**src/rtl/data_ram_ctrl.sv**
```systemverilog
// Single-port load/store data memory: byte/half/word access with sign/zero extension, error flagging,
// registered 1-cycle response, and a post-reset sequencer that fills every word before requests are taken.
module data_ram_ctrl #(
    parameter int DEPTH      = 16,
    parameter int ADDR_WIDTH = 32,
    parameter int INIT_MODE  = 1
) (
    input  logic                  clk,
    input  logic                  rst,
    input  logic                  req_valid,
    output logic                  req_ready,
    input  logic                  req_write,
    input  logic [1:0]            req_size,
    input  logic                  req_unsigned,
    input  logic [ADDR_WIDTH-1:0] req_addr,
    input  logic [31:0]           req_wdata,
    output logic                  resp_valid,
    output logic [31:0]           resp_rdata,
    output logic                  resp_err,
    output logic                  init_done
);

    localparam int IW  = $clog2(DEPTH);
    localparam int AW2 = IW + 2;
    // Any address bit at or above AW2 means the byte address is past the end of the array.
    localparam logic [ADDR_WIDTH-1:0] HI_MASK = ~ADDR_WIDTH'((64'd1 << AW2) - 64'd1);

    typedef enum logic {ST_INIT, ST_RUN} state_t;

    state_t         state_q, state_d;
    logic [IW-1:0]  cnt_q, cnt_d;
    logic           resp_valid_q, resp_valid_d;
    logic [31:0]    resp_rdata_q, resp_rdata_d;
    logic           resp_err_q, resp_err_d;

    logic [31:0]    mem [DEPTH];

    logic [IW-1:0]  word_idx;
    logic [1:0]     lane;
    logic           accept;
    logic           req_err;
    logic [31:0]    rd_word;
    logic [7:0]     rd_byte;
    logic [15:0]    rd_half;
    logic [31:0]    load_data;

    logic           mem_we;
    logic [IW-1:0]  mem_idx;
    logic [3:0]     mem_be;
    logic [31:0]    mem_wdat;

    assign word_idx  = req_addr[AW2-1:2];
    assign lane      = req_addr[1:0];
    assign req_ready = (state_q == ST_RUN);
    assign init_done = (state_q == ST_RUN);
    assign accept    = req_valid && req_ready;

    assign req_err = (req_size == 2'd3)
                   || ((req_size == 2'd1) && req_addr[0])
                   || ((req_size == 2'd2) && (lane != 2'b00))
                   || ((req_addr & HI_MASK) != '0);

    assign rd_word = mem[word_idx];
    assign rd_byte = rd_word[{lane, 3'b000} +: 8];
    assign rd_half = req_addr[1] ? rd_word[31:16] : rd_word[15:0];

    always_comb begin
        load_data = 32'd0;
        case (req_size)
            2'd0: load_data = req_unsigned ? {24'd0, rd_byte} : {{24{rd_byte[7]}}, rd_byte};
            2'd1: load_data = req_unsigned ? {16'd0, rd_half} : {{16{rd_half[15]}}, rd_half};
            2'd2: load_data = rd_word;
            default: load_data = 32'd0;
        endcase
    end

    // Write port is shared by the init sequencer and accepted error-free stores.
    always_comb begin
        mem_we   = 1'b0;
        mem_idx  = word_idx;
        mem_be   = 4'b0000;
        mem_wdat = req_wdata;
        if (!rst && state_q == ST_INIT) begin
            mem_we   = 1'b1;
            mem_idx  = cnt_q;
            mem_be   = 4'b1111;
            mem_wdat = (INIT_MODE == 1) ? 32'(cnt_q) : 32'd0;
        end else if (!rst && accept && req_write && !req_err) begin
            mem_we = 1'b1;
            case (req_size)
                2'd0: begin
                    mem_be   = 4'b0001 << lane;
                    mem_wdat = {4{req_wdata[7:0]}};
                end
                2'd1: begin
                    mem_be   = req_addr[1] ? 4'b1100 : 4'b0011;
                    mem_wdat = {2{req_wdata[15:0]}};
                end
                default: mem_be = 4'b1111;
            endcase
        end
    end

    always_ff @(posedge clk) begin
        if (mem_we) begin
            for (int b = 0; b < 4; b++) begin
                if (mem_be[b]) begin
                    mem[mem_idx][8*b +: 8] <= mem_wdat[8*b +: 8];
                end
            end
        end
    end

    always_comb begin
        state_d      = state_q;
        cnt_d        = cnt_q;
        resp_valid_d = 1'b0;
        resp_rdata_d = resp_rdata_q;
        resp_err_d   = resp_err_q;
        case (state_q)
            ST_INIT: begin
                cnt_d = cnt_q + IW'(1);
                if (cnt_q == IW'(DEPTH - 1)) begin
                    state_d = ST_RUN;
                end
            end
            default: begin
                if (accept) begin
                    resp_valid_d = 1'b1;
                    resp_err_d   = req_err;
                    resp_rdata_d = (req_write || req_err) ? 32'd0 : load_data;
                end
            end
        endcase
    end

    always_ff @(posedge clk) begin
        if (rst) begin
            state_q      <= ST_INIT;
            cnt_q        <= '0;
            resp_valid_q <= 1'b0;
            resp_rdata_q <= 32'd0;
            resp_err_q   <= 1'b0;
        end else begin
            state_q      <= state_d;
            cnt_q        <= cnt_d;
            resp_valid_q <= resp_valid_d;
            resp_rdata_q <= resp_rdata_d;
            resp_err_q   <= resp_err_d;
        end
    end

    assign resp_valid = resp_valid_q;
    assign resp_rdata = resp_rdata_q;
    assign resp_err   = resp_err_q;

endmodule
```
**config.mk**
```make
export PLATFORM = ihp-sg13g2
export DESIGN_NAME = data_ram_ctrl
export DESIGN_NICKNAME = d
export VERILOG_FILES = /design/src/rtl/data_ram_ctrl.sv
export SDC_FILE = /design/constraint.sdc
export NUM_CORES = 1
export LEC_CHECK = 0
export BUFFER_PORTS_ARGS = -buffer_cell sg13g2_buf_1
export CORE_MARGIN = 35
export CORE_UTILIZATION = 61
export DETAILED_ROUTE_END_ITERATION = 12
export GPL_TIMING_DRIVEN = 0
export PLACE_DENSITY = 0.84
export SETUP_SLACK_MARGIN = 0.15
export SLEW_MARGIN = 25
export SYNTH_ARGS = -nofsm -noshare
export SYNTH_HDL_FRONTEND = slang
export SYNTH_SLANG_ARGS = --single-unit
```
**constraint.sdc**
```tcl
create_clock -name clk -period 1.9 [get_ports clk]
set_input_delay 0.19 -clock clk [delete_from_list [all_inputs] [get_ports clk]]
set_output_delay 0.19 -clock clk [all_outputs]
set_load 0.02 [all_outputs]
```
**ihp-sg13g2_excerpts/config.mk**
```make
# Some lines of ihp-sg13g2/config.mk
# The design's config.mk overrides what is set with ?=.
export DONT_USE_CELLS += \
sg13g2_lgcp_1 \
sg13g2_sighold \
sg13g2_slgcp_1 \
sg13g2_dfrbp_2
export MIN_ROUTING_LAYER    ?= Metal2
export MAX_ROUTING_LAYER    ?= Metal5
```
**ihp-sg13g2_excerpts/tech.lef**
```lef
# Some lines of ihp-sg13g2/lef/sg13g2_tech.lef
LAYER Metal2
  TYPE ROUTING ;
  DIRECTION VERTICAL ;
  PITCH 0.48 ;
  WIDTH 0.20 ;
END Metal2
LAYER Metal3
  TYPE ROUTING ;
  DIRECTION HORIZONTAL ;
  PITCH 0.42 ;
  WIDTH 0.20 ;
END Metal3
LAYER Metal4
  TYPE ROUTING ;
  DIRECTION VERTICAL ;
  PITCH 0.48 ;
  WIDTH 0.20 ;
END Metal4
LAYER Metal5
  TYPE ROUTING ;
  DIRECTION HORIZONTAL ;
  PITCH 0.42 ;
  WIDTH 0.20 ;
END Metal5
# Some lines of ihp-sg13g2/lef/sg13g2_stdcell.lef
SITE CoreSite
  CLASS CORE ;
  SIZE 0.48 BY 3.78 ;
END CoreSite
```
**ihp-sg13g2_excerpts/setRC.tcl**
```tcl
# Some lines of ihp-sg13g2/setRC.tcl
# Resistance in kohm and capacitance in pF, per um of wire. Final timing uses extracted values instead.
set_layer_rc -layer Metal2 -resistance 2.53519E-03 -capacitance 1.69121E-04
set_layer_rc -layer Metal3 -resistance 1.54329E-03 -capacitance 1.82832E-04
set_layer_rc -layer Metal4 -resistance 6.31424E-04 -capacitance 1.66454E-04
set_layer_rc -layer Metal5 -resistance 6.84051E-04 -capacitance 8.57431E-05
set_wire_rc -signal -resistance 2.07259E-03 -capacitance 1.73072E-04
set_wire_rc -clock -resistance 2.48603E-03 -capacitance 1.44812E-04
```
**ihp-sg13g2_excerpts/cells.lib**
```liberty
/* Parts of the Liberty data used for synthesis and timing (excerpt, values as in the source).
   Cells: for some kinds of gate, the type with the most total area after synthesis (run 1). It also
   covers part of the worst setup path after synthesis (run 1). Some of that path's arcs have their
   delay table, with only the index points near the path's slews and loads. Everything else is left
   out. */
/* ihp-sg13g2/lib/sg13g2_stdcell_typ_1p20V_25C.lib */
library (sg13g2_stdcell_typ_1p20V_25C) {
  delay_model : table_lookup;
  capacitive_load_unit (1,pf);
  leakage_power_unit : "1pW";
  time_unit : "1ns";
  voltage_unit : "1V";
  input_threshold_pct_fall : 50;
  input_threshold_pct_rise : 50;
  nom_temperature : 25;
  nom_voltage : 1.2;
  output_threshold_pct_fall : 50;
  output_threshold_pct_rise : 50;
  slew_lower_threshold_pct_fall : 20;
  slew_lower_threshold_pct_rise : 20;
  slew_upper_threshold_pct_fall : 80;
  slew_upper_threshold_pct_rise : 80;
  operating_conditions (sg13g2_stdcell_typ_1p20V_25C) {
    process : 1;
    temperature : 25;
    voltage : 1.2;
  }
  lu_table_template (TIMING_DELAY_7x7ds1) {
    variable_1 : input_net_transition;
    variable_2 : total_output_net_capacitance;
  }
  cell (sg13g2_a21oi_2) {
    area : 14.5152;
    pin (Y) {
      direction : "output";
      function : "!((A1*A2)+B1)";
      max_capacitance : 0.6;
      timing () {
        related_pin : "A1";
        timing_sense : negative_unate;
        timing_type : combinational;
        cell_fall (TIMING_DELAY_7x7ds1) {
          index_1 ("0.0186, 0.0966");
          index_2 ("0.001, 0.0468");
          values ( \
            "0.0360945, 0.133629", \
            "0.0637239, 0.17566" \
          );
        }
      }
    }
    pin (A1) {
      direction : "input";
      capacitance : 0.00581304;
    }
    pin (A2) {
      direction : "input";
      capacitance : 0.00608028;
    }
    pin (B1) {
      direction : "input";
      capacitance : 0.00564011;
    }
  }
  cell (sg13g2_buf_16) {
    area : 45.36;
    pin (X) {
      direction : "output";
      function : "A";
      max_capacitance : 4.8;
      timing () {
        related_pin : "A";
        timing_sense : positive_unate;
        timing_type : combinational;
        cell_fall (TIMING_DELAY_7x7ds1) {
          index_1 ("0.0186, 0.0966");
          index_2 ("0.001, 0.3744");
          values ( \
            "0.0631229, 0.12956", \
            "0.100157, 0.167888" \
          );
        }
      }
    }
    pin (A) {
      direction : "input";
      capacitance : 0.0170499;
    }
  }
  cell (sg13g2_buf_8) {
    area : 23.5872;
    cell_leakage_power : 692.69;
    pin (X) {
      direction : "output";
      function : "A";
      max_capacitance : 2.4;
    }
    pin (A) {
      direction : "input";
      capacitance : 0.00856578;
    }
  }
  cell (sg13g2_dfrbpq_1) {
    area : 48.9888;
    cell_leakage_power : 510.516;
    pin (Q) {
      direction : "output";
      function : "IQ";
      max_capacitance : 0.3;
      timing () {
        related_pin : "CLK";
        timing_sense : non_unate;
        timing_type : rising_edge;
        cell_rise (TIMING_DELAY_7x7ds1) {
          index_1 ("0.0186, 0.0966, 0.174");
          index_2 ("0.001, 0.0234, 0.039, 0.0648");
          values ( \
            "0.156312, 0.221556, 0.264872, 0.336742", \
            "0.193883, 0.259702, 0.303134, 0.374646", \
            "0.219552, 0.28525, 0.328671, 0.400172" \
          );
        }
      }
    }
    pin (CLK) {
      direction : "input";
      capacitance : 0.00276968;
    }
    pin (D) {
      direction : "input";
      capacitance : 0.00141962;
    }
    pin (RESET_B) {
      direction : "input";
      capacitance : 0.00508666;
    }
    ff (IQ,IQN) {
      clear : "RESET_B'";
      clocked_on : "CLK";
      next_state : "D";
    }
  }
  cell (sg13g2_mux2_1) {
    area : 18.144;
    cell_leakage_power : 246.339;
    pin (X) {
      direction : "output";
      function : "(!S*A0)+(S*A1)";
      max_capacitance : 0.3;
    }
    pin (A0) {
      direction : "input";
      capacitance : 0.00278055;
    }
    pin (A1) {
      direction : "input";
      capacitance : 0.00288461;
    }
    pin (S) {
      direction : "input";
      capacitance : 0.00505031;
    }
  }
  cell (sg13g2_nand2_1) {
    area : 7.2576;
    cell_leakage_power : 81.2456;
    pin (Y) {
      direction : "output";
      function : "!(A*B)";
      max_capacitance : 0.3;
    }
    pin (A) {
      direction : "input";
      capacitance : 0.00288593;
    }
    pin (B) {
      direction : "input";
      capacitance : 0.00297812;
    }
  }
  cell (sg13g2_nor2_2) {
    area : 10.8864;
    pin (Y) {
      direction : "output";
      function : "!(A+B)";
      max_capacitance : 0.3;
      timing () {
        related_pin : "A";
        timing_sense : negative_unate;
        timing_type : combinational;
        cell_rise (TIMING_DELAY_7x7ds1) {
          index_1 ("0.0186, 0.0966");
          index_2 ("0.001, 0.0234");
          values ( \
            "0.0393946, 0.106203", \
            "0.0627281, 0.136898" \
          );
        }
      }
    }
    pin (A) {
      direction : "input";
      capacitance : 0.00580332;
    }
    pin (B) {
      direction : "input";
      capacitance : 0.00560432;
    }
  }
}
```
=== Use of the excerpt's cells after synthesis (run 1) ===
{| class="wikitable"
|+ Instances and area
! cell type !! number !! area (um^2)
|-
| dfrbpq_1 || 551 || 26,992.8
|-
| mux2_1 || 621 || 11,267.4
|-
| buf_8 || 77 || 1,816.2
|-
| buf_16 || 21 || 952.6
|-
| nand2_1 || 97 || 704.0
|-
| nor2_2 || 21 || 228.6
|-
| a21oi_2 || 6 || 87.1
|-
| types not in the excerpt (28) || 645 || 9,626.9
|-
| total || 2,039 || 51,675.6
|}

=== Slew, load and delay along the worst setup path after synthesis (run 1) ===
OpenSTA, ideal clock, no wires.

* Kind: reg2reg
* Launch clock arrival: 0.0000 ns

{| class="wikitable"
|+ Arcs
! cell type !! arc !! transitions !! input slew (ns) !! fanout !! output load (pF) !! arc delay (ns)
|-
| dfrbpq_1 || CLK to Q || rise to rise || 0.0000 || 3 || 0.0310 || 0.2336
|-
| buf_8 || A to X || rise to rise || 0.1336 || 7 || 0.0230 || 0.1143
|-
| nand2_2 || A to Y || rise to fall || 0.0303 || 1 || 0.0084 || 0.0477
|-
| buf_8 || A to X || fall to fall || 0.0394 || 7 || 0.0182 || 0.0790
|-
| or3_2 || C to X || fall to fall || 0.0232 || 1 || 0.0054 || 0.1575
|-
| nor4_2 || D to Y || fall to rise || 0.0445 || 5 || 0.0269 || 0.2279
|-
| buf_8 || A to X || rise to rise || 0.2880 || 10 || 0.0364 || 0.1594
|-
| a21oi_2 || A1 to Y || rise to fall || 0.0432 || 1 || 0.0084 || 0.0614
|-
| buf_8 || A to X || fall to fall || 0.0519 || 7 || 0.0343 || 0.0907
|-
| buf_16 || A to X || fall to fall || 0.0294 || 10 || 0.0581 || 0.0784
|-
| nor2_2 || A to Y || fall to rise || 0.0271 || 1 || 0.0087 || 0.0652
|-
| buf_8 || A to X || rise to rise || 0.0643 || 8 || 0.0408 || 0.0937
|-
| mux2_1 || S to X || rise to fall || 0.0355 || 1 || 0.0014 || 0.1471
|}

* Arrival: 1.5559 ns
* Required time: 1.7783 ns
* Slack: 0.2224 ns

==> summary.md, run 1 <==
| Metric | Value |
|---|---|
| Status | finished, violations left |
| Failing checks | fanout limit, setup timing |
| Num Clock Sinks | 551 |
| Critical Path RT | 2100 ps |
| CP Buf/Inv Count | 9 |
| Post-synth top area share | 52.2% |
| DRT iter0 DRCs | 1,516 |
| First-pass GRT wire length | 177 mm |
| Ports | 107 |
| Critical path data arrival time | 2150 ps |
| Starting Density | 61.8% |
| Area occupied by multi-input gates | 20,400 µm² |
| Synthesized cell area | 51,700 µm² |
| Synth Flop Type | dfrbpq_1 |
| Post-route design area | 66,100 µm² |
| Maximum VDD drop | 11.2 mV |
| Slew margin rel. | 86.4% |
| # port buffers | 97 |
| Final setup vio count | 40 |
| Dpl ws | -1960 ps |
| Worst Hold Launch | rst |
| Slowest stage delay, CP | 250 ps |
| Synth area leaders | dfrbpq_1, mux2_1, mux4_1, buf_8, buf_16 |
| Antenna violations before repair | 0 |
| Final-report max-slew violation count | 0 |
| Post-synth cell types | 35 |
| DRC | 0 |
| Minimum clock period | 1950 ps |
| Worst path slowest cell | o21ai_1 |
| Crit path max-delay family | buffers and inverters |
| Die W | 361 µm |
| Hold path endpoint | resp_rdata[17] |
| Routed WL | 127 mm |
| Hold depth | 3 |
| Chip Height | 361 µm |
| Sequential area share after synthesis | 52.2% |
| Reg area | 27,000 µm² |
| Die area | 130,000 µm² |
| Crit path cell chain | buf_8 > nand2_2 > buf_8 > or3_2 > nor4_2 > buf_4 > nand2_2 > buf_8 > buf_16 > buf_16 > o21ai_1 > buf_8 > buf_16 > buf_16 > mux2_1 |
| Total number of vias | 20,100 |
| Final WS setup | -47.8 ps |
| Final Skew | 14.0 ps |
| Total core area | 83,600 µm² |
| Site row count | 76 |
| Post-layout total power | 34.6 mW |
| Clk buf depth | 3 |
| Fin. Hold Viols | 0 |
| Worst r2r path cells | 15 |
| Max Freq | 513 MHz |
| Critical Path Sink Type | flop |
| Fillers | 2,652 |
| Final net count | 3,054 |
| Synthesis Warnings | 1 |
| Count leader, synth | mux2_1 |
| TritonRoute pass-1 iters | 5 |
| Clock Latency Late Sink | 330 ps |
| R2R Setup Slk | -50 ps |
| Total Neg Setup Slack | -629 ps |
| Setup CP Type | reg2reg |
| Top cell type by total area after synthesis | dfrbpq_1 |
| Final Util | 79.1% |
| Vias per std cell | 6.73 |
| Leak | 1800 nW |
| CTS root buffer | buf_16 |
| Wire per inst | 42.4 µm |
| PD cells | 524 nW/µm² |
| Worst Hold Margin | 119 ps |
| Ant diodes | 0 |
| Synth Register Bits | 551 |
| Clk slew on worst S/H paths | 30 ps |
| Worst hold path class | in2reg |
| Worst-margin pin slew | 342 ps |
| Final period util | 103% |
| Placed cells | 2,799 |
| Hpwl dp | 88.1 mm |
| Mapped Avg Cell Area | 25.3 µm² |
| Gr usage total | 12.0% |
| Non-filler instance count after layout | 2,993 |
| Vias in the first global route | 20,400 |
| Most frequent cells after synthesis | mux2_1, dfrbpq_1, mux4_1, nand2_1, buf_8 |
| Syn Inst Count | 2,039 |
| RSZ-0062 raised after global routing | true |
| Area growth, synth to finish | 27.9% |
| Aggregate global routing overflow | 0 |
| Share of post-route cells with drive strength above 1 | 18.6% |
| Largest net degree at the start of global routing | 17 |
| Num tapcells | 0 |
| Max-fanout violation count | 1 |
| RR Endpoint | mem[10][10] |
| Post-route antenna net violation count | 0 |
| Crit path max fanout | 8 |
| TritonCTS clock tree | done |
| Routability congestion estimate from global placement | 0.590 |
| Startpoint Class | flop |
| Max cap viols | 0 |
| TritonCTS buffer count | 86 |
| Cell Area, Placed | 57,200 µm² |
| Htree depth | 4 |
| Critical R2R Launch | init_done |
[worst reg2reg max path, delay by kind of cell, from the launching register on]
family | cells | stage delay [ps]
simple gates | 4 | 410
compound gates | 1 | 250
mux | 1 | 90
buf+inv | 9 | 870
flops | 1 | 200
[routing by layer]
layer | global-route usage (%) | part of all wire (%) | vias up | routed length [µm]
Metal5 | 0.266 | 0.69 | - | 875
Metal2 | 27.0 | 47 | 9758 | 59900
Metal1 | - | - | 9355 | -
Metal4 | 0.947 | 6.3 | 53 | 7970
Metal3 | 20.4 | 46 | 973 | 58300
[timing repair]
action | 4_1_cts | 5_1_grt
hold buffers | 0 | 0
gates resized for setup | 366 | 121
pin swaps | 52 | 37
setup buffers | 68 | 28
setup endpoints to repair | 544 | 543
[report_power, final]
| part | switching [mW] | total (mW) | internal (mW) |
|---|---|---|---|
| clock network | 3.62 | 11.0 | 7.41 |
| registers | 0.780 | 19.4 | 18.6 |
| logic | 1.74 | 4.25 | 2.51 |
[worst max-delay path by stage]
stage | slack [ps] | depth (start not counted) | start | end
after floorplan | 220 | 12 | init_done | mem[13][15]
after global placement | -360 | 9 | req_addr[4] | resp_rdata[1]
after detailed placement | -1960 | 16 | req_addr[4] | resp_rdata[2]
after CTS | -40 | 15 | init_done | mem[8][22]
after global routing | -100 | 15 | init_done | mem[10][10]
final | -50 | 15 | init_done | mem[10][10]
[layout by cell type (no fill, tap or decap), drive strengths merged, types with 19 or more instances in the layout]
cell	instances
mux2	621
nand2	114
a22oi	57
mux4	110
buf	654
nand3	34
tiehi	551
nor2	55
inv	19
nor3	20
nand2b	30
a221oi	44
dfrbpq	551
o21ai	52
and2	31
[kinds of logic after synthesis]
family                 Yosys count  synth area share (%)
AO/OA/AOI/OAI                  171                  3.74
XOR/XNOR                         3                0.0843
buffers and inverters          269                  8.61
flip-flops                     551                  52.2
multiplexers                   731                  29.9
other                            1                0.0140
AND/OR/NAND/NOR                313                  5.40
[state kept, by name, summed over array words and instances (netlist names)]
signal,cells
cnt_q,4
init_done,1
mem,512
resp_err,1
resp_rdata,32
resp_valid,1
[layout make-up]
class	count	area share, %
Clock buffer	97	6.66
Inverter	18	0.154
Tie cell	551	6.05
Clock inverter	1	0.00823
Sequential cell	551	40.8
Buffer	251	7.60
Timing Repair Buffer	306	7.85
Multi-Input combinational cell	1218	30.9
Note: power is estimated with default switching activity, not from simulation.
==> run 2: changes to the inputs <==
--- a/config.mk
+++ b/config.mk
@@ -6,11 +6,13 @@
 export NUM_CORES = 1
 export LEC_CHECK = 0
 export BUFFER_PORTS_ARGS = -buffer_cell sg13g2_buf_1
+export CELL_PAD_IN_SITES_DETAIL_PLACEMENT = 1
+export CELL_PAD_IN_SITES_GLOBAL_PLACEMENT = 1
 export CORE_MARGIN = 35
-export CORE_UTILIZATION = 61
+export CORE_UTILIZATION = 53
 export DETAILED_ROUTE_END_ITERATION = 12
 export GPL_TIMING_DRIVEN = 0
-export PLACE_DENSITY = 0.84
+export PLACE_DENSITY_LB_ADDON = 0.1
 export SETUP_SLACK_MARGIN = 0.15
 export SLEW_MARGIN = 25
 export SYNTH_ARGS = -nofsm -noshare
==> run 2 against run 1 <==
The flow still finishes with violations (fanout limit, setup timing). Final area increased by 1.9%. Largest cell class unchanged. Largest power group unchanged. Combinational power increased by 4%. Sequential share of layout area decreased by 0.74 points.
==> summary.md, run 2 (synthesis gave the netlist of run 1 again) <==
| Metric | Value |
|---|---|
| Status | finished, violations left (unchanged) |
| Failing checks | fanout limit, setup timing (unchanged) |
| Antenna violations before repair | 0 (unchanged) |
| Commonest non-fill, non-tap cell in the layout | mux2_1 (unchanged) |
| DRC | 0 (unchanged) |
| Final setup vio count | 62 (was 40) |
| Post-route design area | 67,300 µm² (was 66,100 µm²) |
| Final Skew | 13.2 ps (was 14.0 ps) |
| Worst path slowest cell | o21ai_1 (unchanged) |
| Aggregate global routing overflow | 0 (unchanged) |
| Non-filler instance count after layout | 3,012 (was 2,993) |
| Crit path max-delay family | buffers and inverters (unchanged) |
| Most flop-heavy register | mem (unchanged) |
| Vias per std cell | 6.55 (was 6.73) |
| Crit path cell chain | buf_8 > nand2_2 > buf_8 > or3_2 > nor4_2 > buf_8 > nand2_2 > buf_8 > buf_16 > buf_4 > buf_8 > o21ai_1 > buf_8 > buf_16 > buf_16 > mux2_1 (was buf_8 > nand2_2 > buf_8 > or3_2 > nor4_2 > buf_4 > nand2_2 > buf_8 > buf_16 > buf_16 > o21ai_1 > buf_8 > buf_16 > buf_16 > mux2_1) |
| Chip Height | 382 µm (was 361 µm) |
| Hold depth | 3 (unchanged) |
| Final net count | 3,073 (was 3,054) |
| RSZ-0062 raised after global routing | true (unchanged) |
| First-pass GRT wire length | 190 mm (was 177 mm) |
| Critical Path RT | 2120 ps (was 2100 ps) |
| Gr usage total | 11.7% (was 12.0%) |
| R2R Setup Slk | -60 ps (was -50 ps) |
| Setup CP Type | reg2reg (unchanged) |
| Slew margin rel. | 85.2% (was 86.4%) |
| Critical path data arrival time | 2180 ps (was 2150 ps) |
| Die area | 146,000 µm² (was 130,000 µm²) |
| Critical Path Sink Type | flop (unchanged) |
| Final period util | 103% (about the same) |
| TritonCTS clock tree | done (unchanged) |
| Die W | 382 µm (was 361 µm) |
| Max-fanout violation count | 1 (unchanged) |
| Total number of vias | 19,700 (was 20,100) |
| Final-report max-slew violation count | 0 (unchanged) |
| # port buffers | 97 (unchanged) |
| Max cap viols | 0 (unchanged) |
| Clock Latency Late Sink | 350 ps (was 330 ps) |
| Total core area | 95,500 µm² (was 83,600 µm²) |
| Placed cells | 2,799 (unchanged) |
| Site row count | 81 (was 76) |
| Area occupied by multi-input gates | 20,500 µm² (was 20,400 µm²) |
| Ant diodes | 0 (unchanged) |
| Routed WL | 140 mm (was 127 mm) |
| CTS root buffer | buf_16 (unchanged) |
| Crit path max fanout | 8 (unchanged) |
| Num tapcells | 0 (unchanged) |
| Worst hold path class | in2reg (unchanged) |
| CP most frequent cell | buf_8 |
| Routability congestion estimate from global placement | 0.566 (was 0.590) |
| Maximum VDD drop | 10.8 mV (was 11.2 mV) |
| Slowest stage delay, CP | 230 ps (was 250 ps) |
| Final WS setup | -55.7 ps (was -47.8 ps) |
| Post-CTS Hold Buffers | 0 (unchanged) |
| Worst path depth | 16 (was 15) |
| Hpwl dp | 97.9 mm (was 88.1 mm) |
| Post-route antenna net violation count | 0 (unchanged) |
| Area growth, synth to finish | 30.3% (was 27.9%) |
| Post-layout total power | 34.9 mW (was 34.6 mW) |
| Share of post-route cells with drive strength above 1 | 19.7% (was 18.6%) |
| Reg area | 27,000 µm² (unchanged) |
| Commonest non-fill, non-tap cells in the layout | mux2_1, tiehi, dfrbpq_1 (unchanged) |
| Wire per inst | 46.3 µm (was 42.4 µm) |
| Num Clock Sinks | 551 (unchanged) |
| PD cells | 518 nW/µm² (was 524 nW/µm²) |
| Htree depth | 4 (unchanged) |
| Ports | 107 (unchanged) |
| DRT iter0 DRCs | 1,315 (was 1,516) |
| Startpoint Class | flop (unchanged) |
| Fillers | 4,858 (was 2,652) |
| CP Buf/Inv Count | 10 (was 9) |
| Clk buf depth | 3 (unchanged) |
| Cell Area, Placed | 57,200 µm² (unchanged) |
| Starting Density | 54.1% (was 61.8%) |
| Clk slew on worst S/H paths | 30 ps (about the same) |
| Max FFs per register | 512 (unchanged) |
| Largest net degree at the start of global routing | 17 (unchanged) |
| Minimum clock period | 1960 ps (was 1950 ps) |
| Worst r2r path cells | 16 (was 15) |
| Worst-margin pin slew | 371 ps (was 342 ps) |
| Fin. Hold Viols | 0 (unchanged) |
| TritonRoute pass-1 iters | 6 (was 5) |
| Leak | 2130 nW (was 1800 nW) |
| Max Freq | 511 MHz (was 513 MHz) |
| Vias in the first global route | 20,700 (was 20,400) |
| TritonCTS buffer count | 86 (unchanged) |
[run 2: cell types whose count changed in the layout (fill, tap and decap cells not counted), moves of 2 or more]
cell / before / now
mux2_1: 619 / 616
nand2_2: 36 / 44
buf_16: 177 / 198
and2_1: 30 / 28
mux2_2: 2 / 5
buf_8: 155 / 176
buf_4: 67 / 55
and2_2: 1 / 3
nand2_1: 78 / 70
buf_2: 58 / 47
[run 2: where the power goes]
part	switching [mW]	internal, mW
registers	0.770	18.6
clock network	3.69	7.41
logic	1.80	2.61
[run 2: worst register-to-register path, stage by stage (launching register included)]
cell and delay [ps]:
dfrbpq_2 200, buf_8 70, nand2_2 50, buf_8 80, or3_2 160, nor4_2 120
buf_8 130, nand2_2 70, buf_8 110, buf_16 80, buf_4 80, buf_8 80
o21ai_1 230, buf_8 160, buf_16 70, buf_16 70, mux2_1 100
[run 2: stage by stage]
stage	setup TNS, ps	util, %	hold WS [ps]	worst slack, ps
after floorplan	0	-	297	222
after global placement	-39520	59.0	294	-425
after detailed placement	-387970	59.9	301	-1850
after CTS	-3450	68.8	72.7	-72.1
after global routing	-13300	70.5	84.9	-111
final	-1190	70.5	121	-55.7
[run 2: repair_timing]
item / CTS / global route
setup buffers: 76 / 39
pin swaps: 56 / 39
resized for setup: 443 / 148
endpoints found under the setup margin: 544 / 533
[run 2: per-layer routing]
layer	vias to the layer above	GRT usage, %	wire length [µm]
Metal5	-	0.0276	947
Metal4	48	0.439	5650
Metal3	669	20.8	65500
Metal2	9628	26.1	67500
Metal1	9382	-	-
[run 2: worst paths after layout]
| kind | endpoint | startpoint |
|---|---|---|
| min | resp_rdata[31] | rst |
| min reg2reg | resp_err | resp_err |
| max | mem[7][15] | init_done |
| max reg2reg | mem[7][15] | init_done |
[run 2: cell type report]
type / instances / area share [%]
sequential: 551 / 40.1
multi-input combinational: 1218 / 30.4
clock buffer: 97 / 6.53
inverter: 18 / 0.151
buffer: 251 / 7.75
tie: 551 / 5.94
clock inverter: 1 / 0.00808
timing repair buffer: 325 / 9.16
==> run 3: changes to the inputs <==
--- a/config.mk
+++ b/config.mk
@@ -8,7 +8,8 @@
 export BUFFER_PORTS_ARGS = -buffer_cell sg13g2_buf_1
 export CELL_PAD_IN_SITES_DETAIL_PLACEMENT = 1
 export CELL_PAD_IN_SITES_GLOBAL_PLACEMENT = 1
-export CORE_MARGIN = 35
+export CORE_ASPECT_RATIO = 0.7
+export CORE_MARGIN = 30
 export CORE_UTILIZATION = 53
 export DETAILED_ROUTE_END_ITERATION = 12
 export GPL_TIMING_DRIVEN = 0
==> run 3 against run 2 <==
The flow still finishes with violations (fanout limit, setup timing). Combinational power grew 1%. First-iteration DRC count grew 5.1%. Wire length grew 1.8%. Die area shrank 4.8%. Flip-flop and latch count is the same. Largest power group unchanged.
==> summary.md, run 3 (synthesis gave the netlist of run 1 again) <==
| Metric | Value |
|---|---|
| Status | finished, violations left (unchanged) |
| Failing checks | fanout limit, setup timing (unchanged) |
| Top Metal Used | Metal5 (unchanged) |
| Starting Density | 53.1% (was 54.1%) |
| TritonRoute pass-1 iters | 5 (was 6) |
| Gr usage total | 12.6% (was 11.7%) |
| Post-CTS Hold Buffers | 0 (unchanged) |
| PD cells | 519 nW/µm² (was 518 nW/µm²) |
| Clk buf depth | 3 (unchanged) |
| Maximum VDD drop | 10.1 mV (was 10.8 mV) |
| TritonCTS buffer count | 86 (unchanged) |
| Worst hold path class | in2reg (unchanged) |
| Chip Height | 321 µm (was 382 µm) |
| Crit path max fanout | 8 (unchanged) |
| Largest net degree at the start of global routing | 17 (unchanged) |
| # port buffers | 97 (unchanged) |
| DRT iter0 DRCs | 1,382 (was 1,315) |
| Site row count | 69 (was 81) |
| CTS root buffer | buf_16 (unchanged) |
| Worst Hold Margin | 102 ps (was 121 ps) |
| Metal2 Routed Length | 69.7 mm (was 67.5 mm) |
| Area growth, synth to finish | 30.6% (was 30.3%) |
| Commonest non-fill, non-tap cells in the layout | mux2_1, tiehi, dfrbpq_1 (unchanged) |
| Wire per inst | 47.3 µm (was 46.3 µm) |
| First-pass GRT wire length | 193 mm (was 190 mm) |
| Most flop-heavy register | mem (unchanged) |
| Startpoint Class | flop (unchanged) |
| Clock Power Share | 32.0% (was 31.8%) |
| Clock Latency Late Sink | 340 ps (was 350 ps) |
| Worst path depth | 15 (was 16) |
| Clk slew on worst S/H paths | 30 ps (about the same) |
| Comb pwr share | 12.7% (about the same) |
| Area occupied by multi-input gates | 20,400 µm² (was 20,500 µm²) |
| Total Neg Setup Slack | -58,000 ps (was -1190 ps) |
| TritonCTS clock tree | done (unchanged) |
| Fillers | 4,938 (was 4,858) |
| Slew margin rel. | 82.8% (was 85.2%) |
| Vias per std cell | 6.67 (was 6.55) |
| RSZ-0062 raised after global routing | true (unchanged) |
| Routed wl Metal4 | 7.02 mm (was 5.65 mm) |
| Ant diodes | 0 (unchanged) |
| Final period util | 113% (was 103%) |
| Dpl ws | -2250 ps (was -1850 ps) |
| Worst Hold Launch | rst (unchanged) |
| Max FFs per register | 512 (unchanged) |
| Final setup vio count | 504 (was 62) |
| Htree depth | 4 (unchanged) |
| Max Freq | 465 MHz (was 511 MHz) |
| Critical Path Sink Type | flop (unchanged) |
| Leak | 2240 nW (was 2130 nW) |
| Critical path data arrival time | 2370 ps (was 2180 ps) |
| Commonest non-fill, non-tap cell in the layout | mux2_1 (unchanged) |
| Worst-margin pin slew | 432 ps (was 371 ps) |
| Routability congestion estimate from global placement | 0.519 (was 0.566) |
| Minimum clock period | 2150 ps (was 1960 ps) |
| Sw Share | 18.3% (was 18.0%) |
| Share of post-route cells with drive strength above 1 | 19.2% (was 19.7%) |
| Int Power | 28.6 mW (about the same) |
| Hpwl dp | 99.9 mm (was 97.9 mm) |
| Worst Setup SP | init_done (unchanged) |
| Switching power total | 6.42 mW (was 6.26 mW) |
| Routed WL | 142 mm (was 140 mm) |
| Aggregate global routing overflow | 0 (unchanged) |
| Antenna violations before repair | 0 (unchanged) |
| Placed cells | 2,799 (unchanged) |
| DRC | 0 (unchanged) |
| Final-report max-slew violation count | 0 (unchanged) |
| Num Clock Sinks | 551 (unchanged) |
| Worst r2r path cells | 15 (was 16) |
| Slowest stage delay, CP | 330 ps (was 230 ps) |
| Final net count | 3,062 (was 3,073) |
| Non-filler instance count after layout | 3,001 (was 3,012) |
| Reg area | 27,000 µm² (about the same) |
| Post-route design area | 67,500 µm² (was 67,300 µm²) |
| Crit path max-delay family | buffers and inverters (unchanged) |
| Max cap viols | 0 (unchanged) |
| Post-route antenna net violation count | 0 (unchanged) |
| Critical R2R Launch | init_done (unchanged) |
| Hold depth | 3 (unchanged) |
| Die W | 433 µm (was 382 µm) |
| Max-fanout violation count | 1 (unchanged) |
| Crit path cell chain | buf_8 > nand2_2 > buf_8 > or3_2 > nor4_2 > buf_2 > nand2_2 > buf_8 > buf_16 > buf_16 > o21ai_1 > buf_8 > buf_16 > buf_16 > mux2_1 (was buf_8 > nand2_2 > buf_8 > or3_2 > nor4_2 > buf_8 > nand2_2 > buf_8 > buf_16 > buf_4 > buf_8 > o21ai_1 > buf_8 > buf_16 > buf_16 > mux2_1) |
| Vias in the first global route | 21,000 (was 20,700) |
| Worst path slowest cell | o21ai_1 (unchanged) |
| Fin. Hold Viols | 0 (unchanged) |
| Total number of vias | 20,000 (was 19,700) |
| CP Buf/Inv Count | 9 (was 10) |
| Num tapcells | 0 (unchanged) |
| Final Skew | 10.1 ps (was 13.2 ps) |
| Setup CP Type | reg2reg (unchanged) |
| WL Metal3 | 64.2 mm (was 65.5 mm) |
| Total core area | 97,300 µm² (was 95,500 µm²) |
| Die area | 139,000 µm² (was 146,000 µm²) |
| Ports | 107 (unchanged) |
| Critical Path RT | 2110 ps (was 2120 ps) |
| Seq pwr share | 55.3% (was 55.5%) |
| Cell Area, Placed | 57,200 µm² (unchanged) |
| Final WS setup | -252 ps (was -55.7 ps) |
==> run 3: changes by cell type in the layout (fill, tap and decap cells not counted), sizes merged <==
cell and change:
buf -11
==> run 3: per-layer routing <==
| layer | vias to the layer above | GRT usage [%] |
|---|---|---|
| Metal5 | - | 0.145 |
| Metal4 | 60 | 0.362 |
| Metal3 | 811 | 21.2 |
| Metal2 | 9814 | 29.3 |
| Metal1 | 9326 | - |
==> run 3: cell type report <==
| cell class | count | area share [%] |
|---|---|---|
| clock inverter | 1 | 0.00807 |
| inverter | 18 | 0.153 |
| tie | 551 | 5.93 |
| buffer | 251 | 7.90 |
| multi-input combinational | 1218 | 30.3 |
| timing repair buffer | 314 | 9.21 |
| clock buffer | 97 | 6.52 |
| sequential | 551 | 40.0 |
==> run 3: timing repair <==
item / in CTS / in global routing
gates cloned: 0 / 0
pin swaps: 69 / 34
gates resized for setup: 499 / 79
setup endpoints to repair: 544 / 539
setup buffers: 80 / 24
hold endpoints to repair: 0 / 0
==> run 3: power groups by stage <==
stage               Sequential (mW)  Combinational, mW  Clock [mW]
detailed placement             19.4               3.72           0
global route                   19.5               4.70        11.6
floorplan                      19.1               2.80           0
global placement               19.3               3.54           0
CTS                            19.3               4.21        11.1
finish                         19.4               4.46        11.2
==> run 3: path summary, 6_finish.rpt <==
kind | endpoint | slack (ps)
max | mem[2][23] | -250
min | resp_err | 100
max reg2reg | mem[2][23] | -250
min reg2reg | mem[8][17] | 310
==> run 3: per-stage QoR <==
| stage | util (%) | power [mW] |
|---|---|---|
| 6_report | 69.4 | 35.0 |
| 5_1_grt | 69.4 | 35.8 |
| 4_1_cts | 68.2 | 34.7 |
| 3_5_place_dp | 58.8 | 23.2 |
| 3_3_place_gp | 58.0 | 22.9 |
| 2_1_floorplan | - | 21.9 |
==> run 3: worst register-to-register path: stages (launching register included) <==
cell and delay [ps]:
dfrbpq_2 200, buf_8 70, nand2_2 50, buf_8 80
or3_2 160, nor4_2 190, buf_2 180, nand2_2 90
buf_8 110, buf_16 80, buf_16 70, o21ai_1 330
buf_8 180, buf_16 80, buf_16 70, mux2_1 90
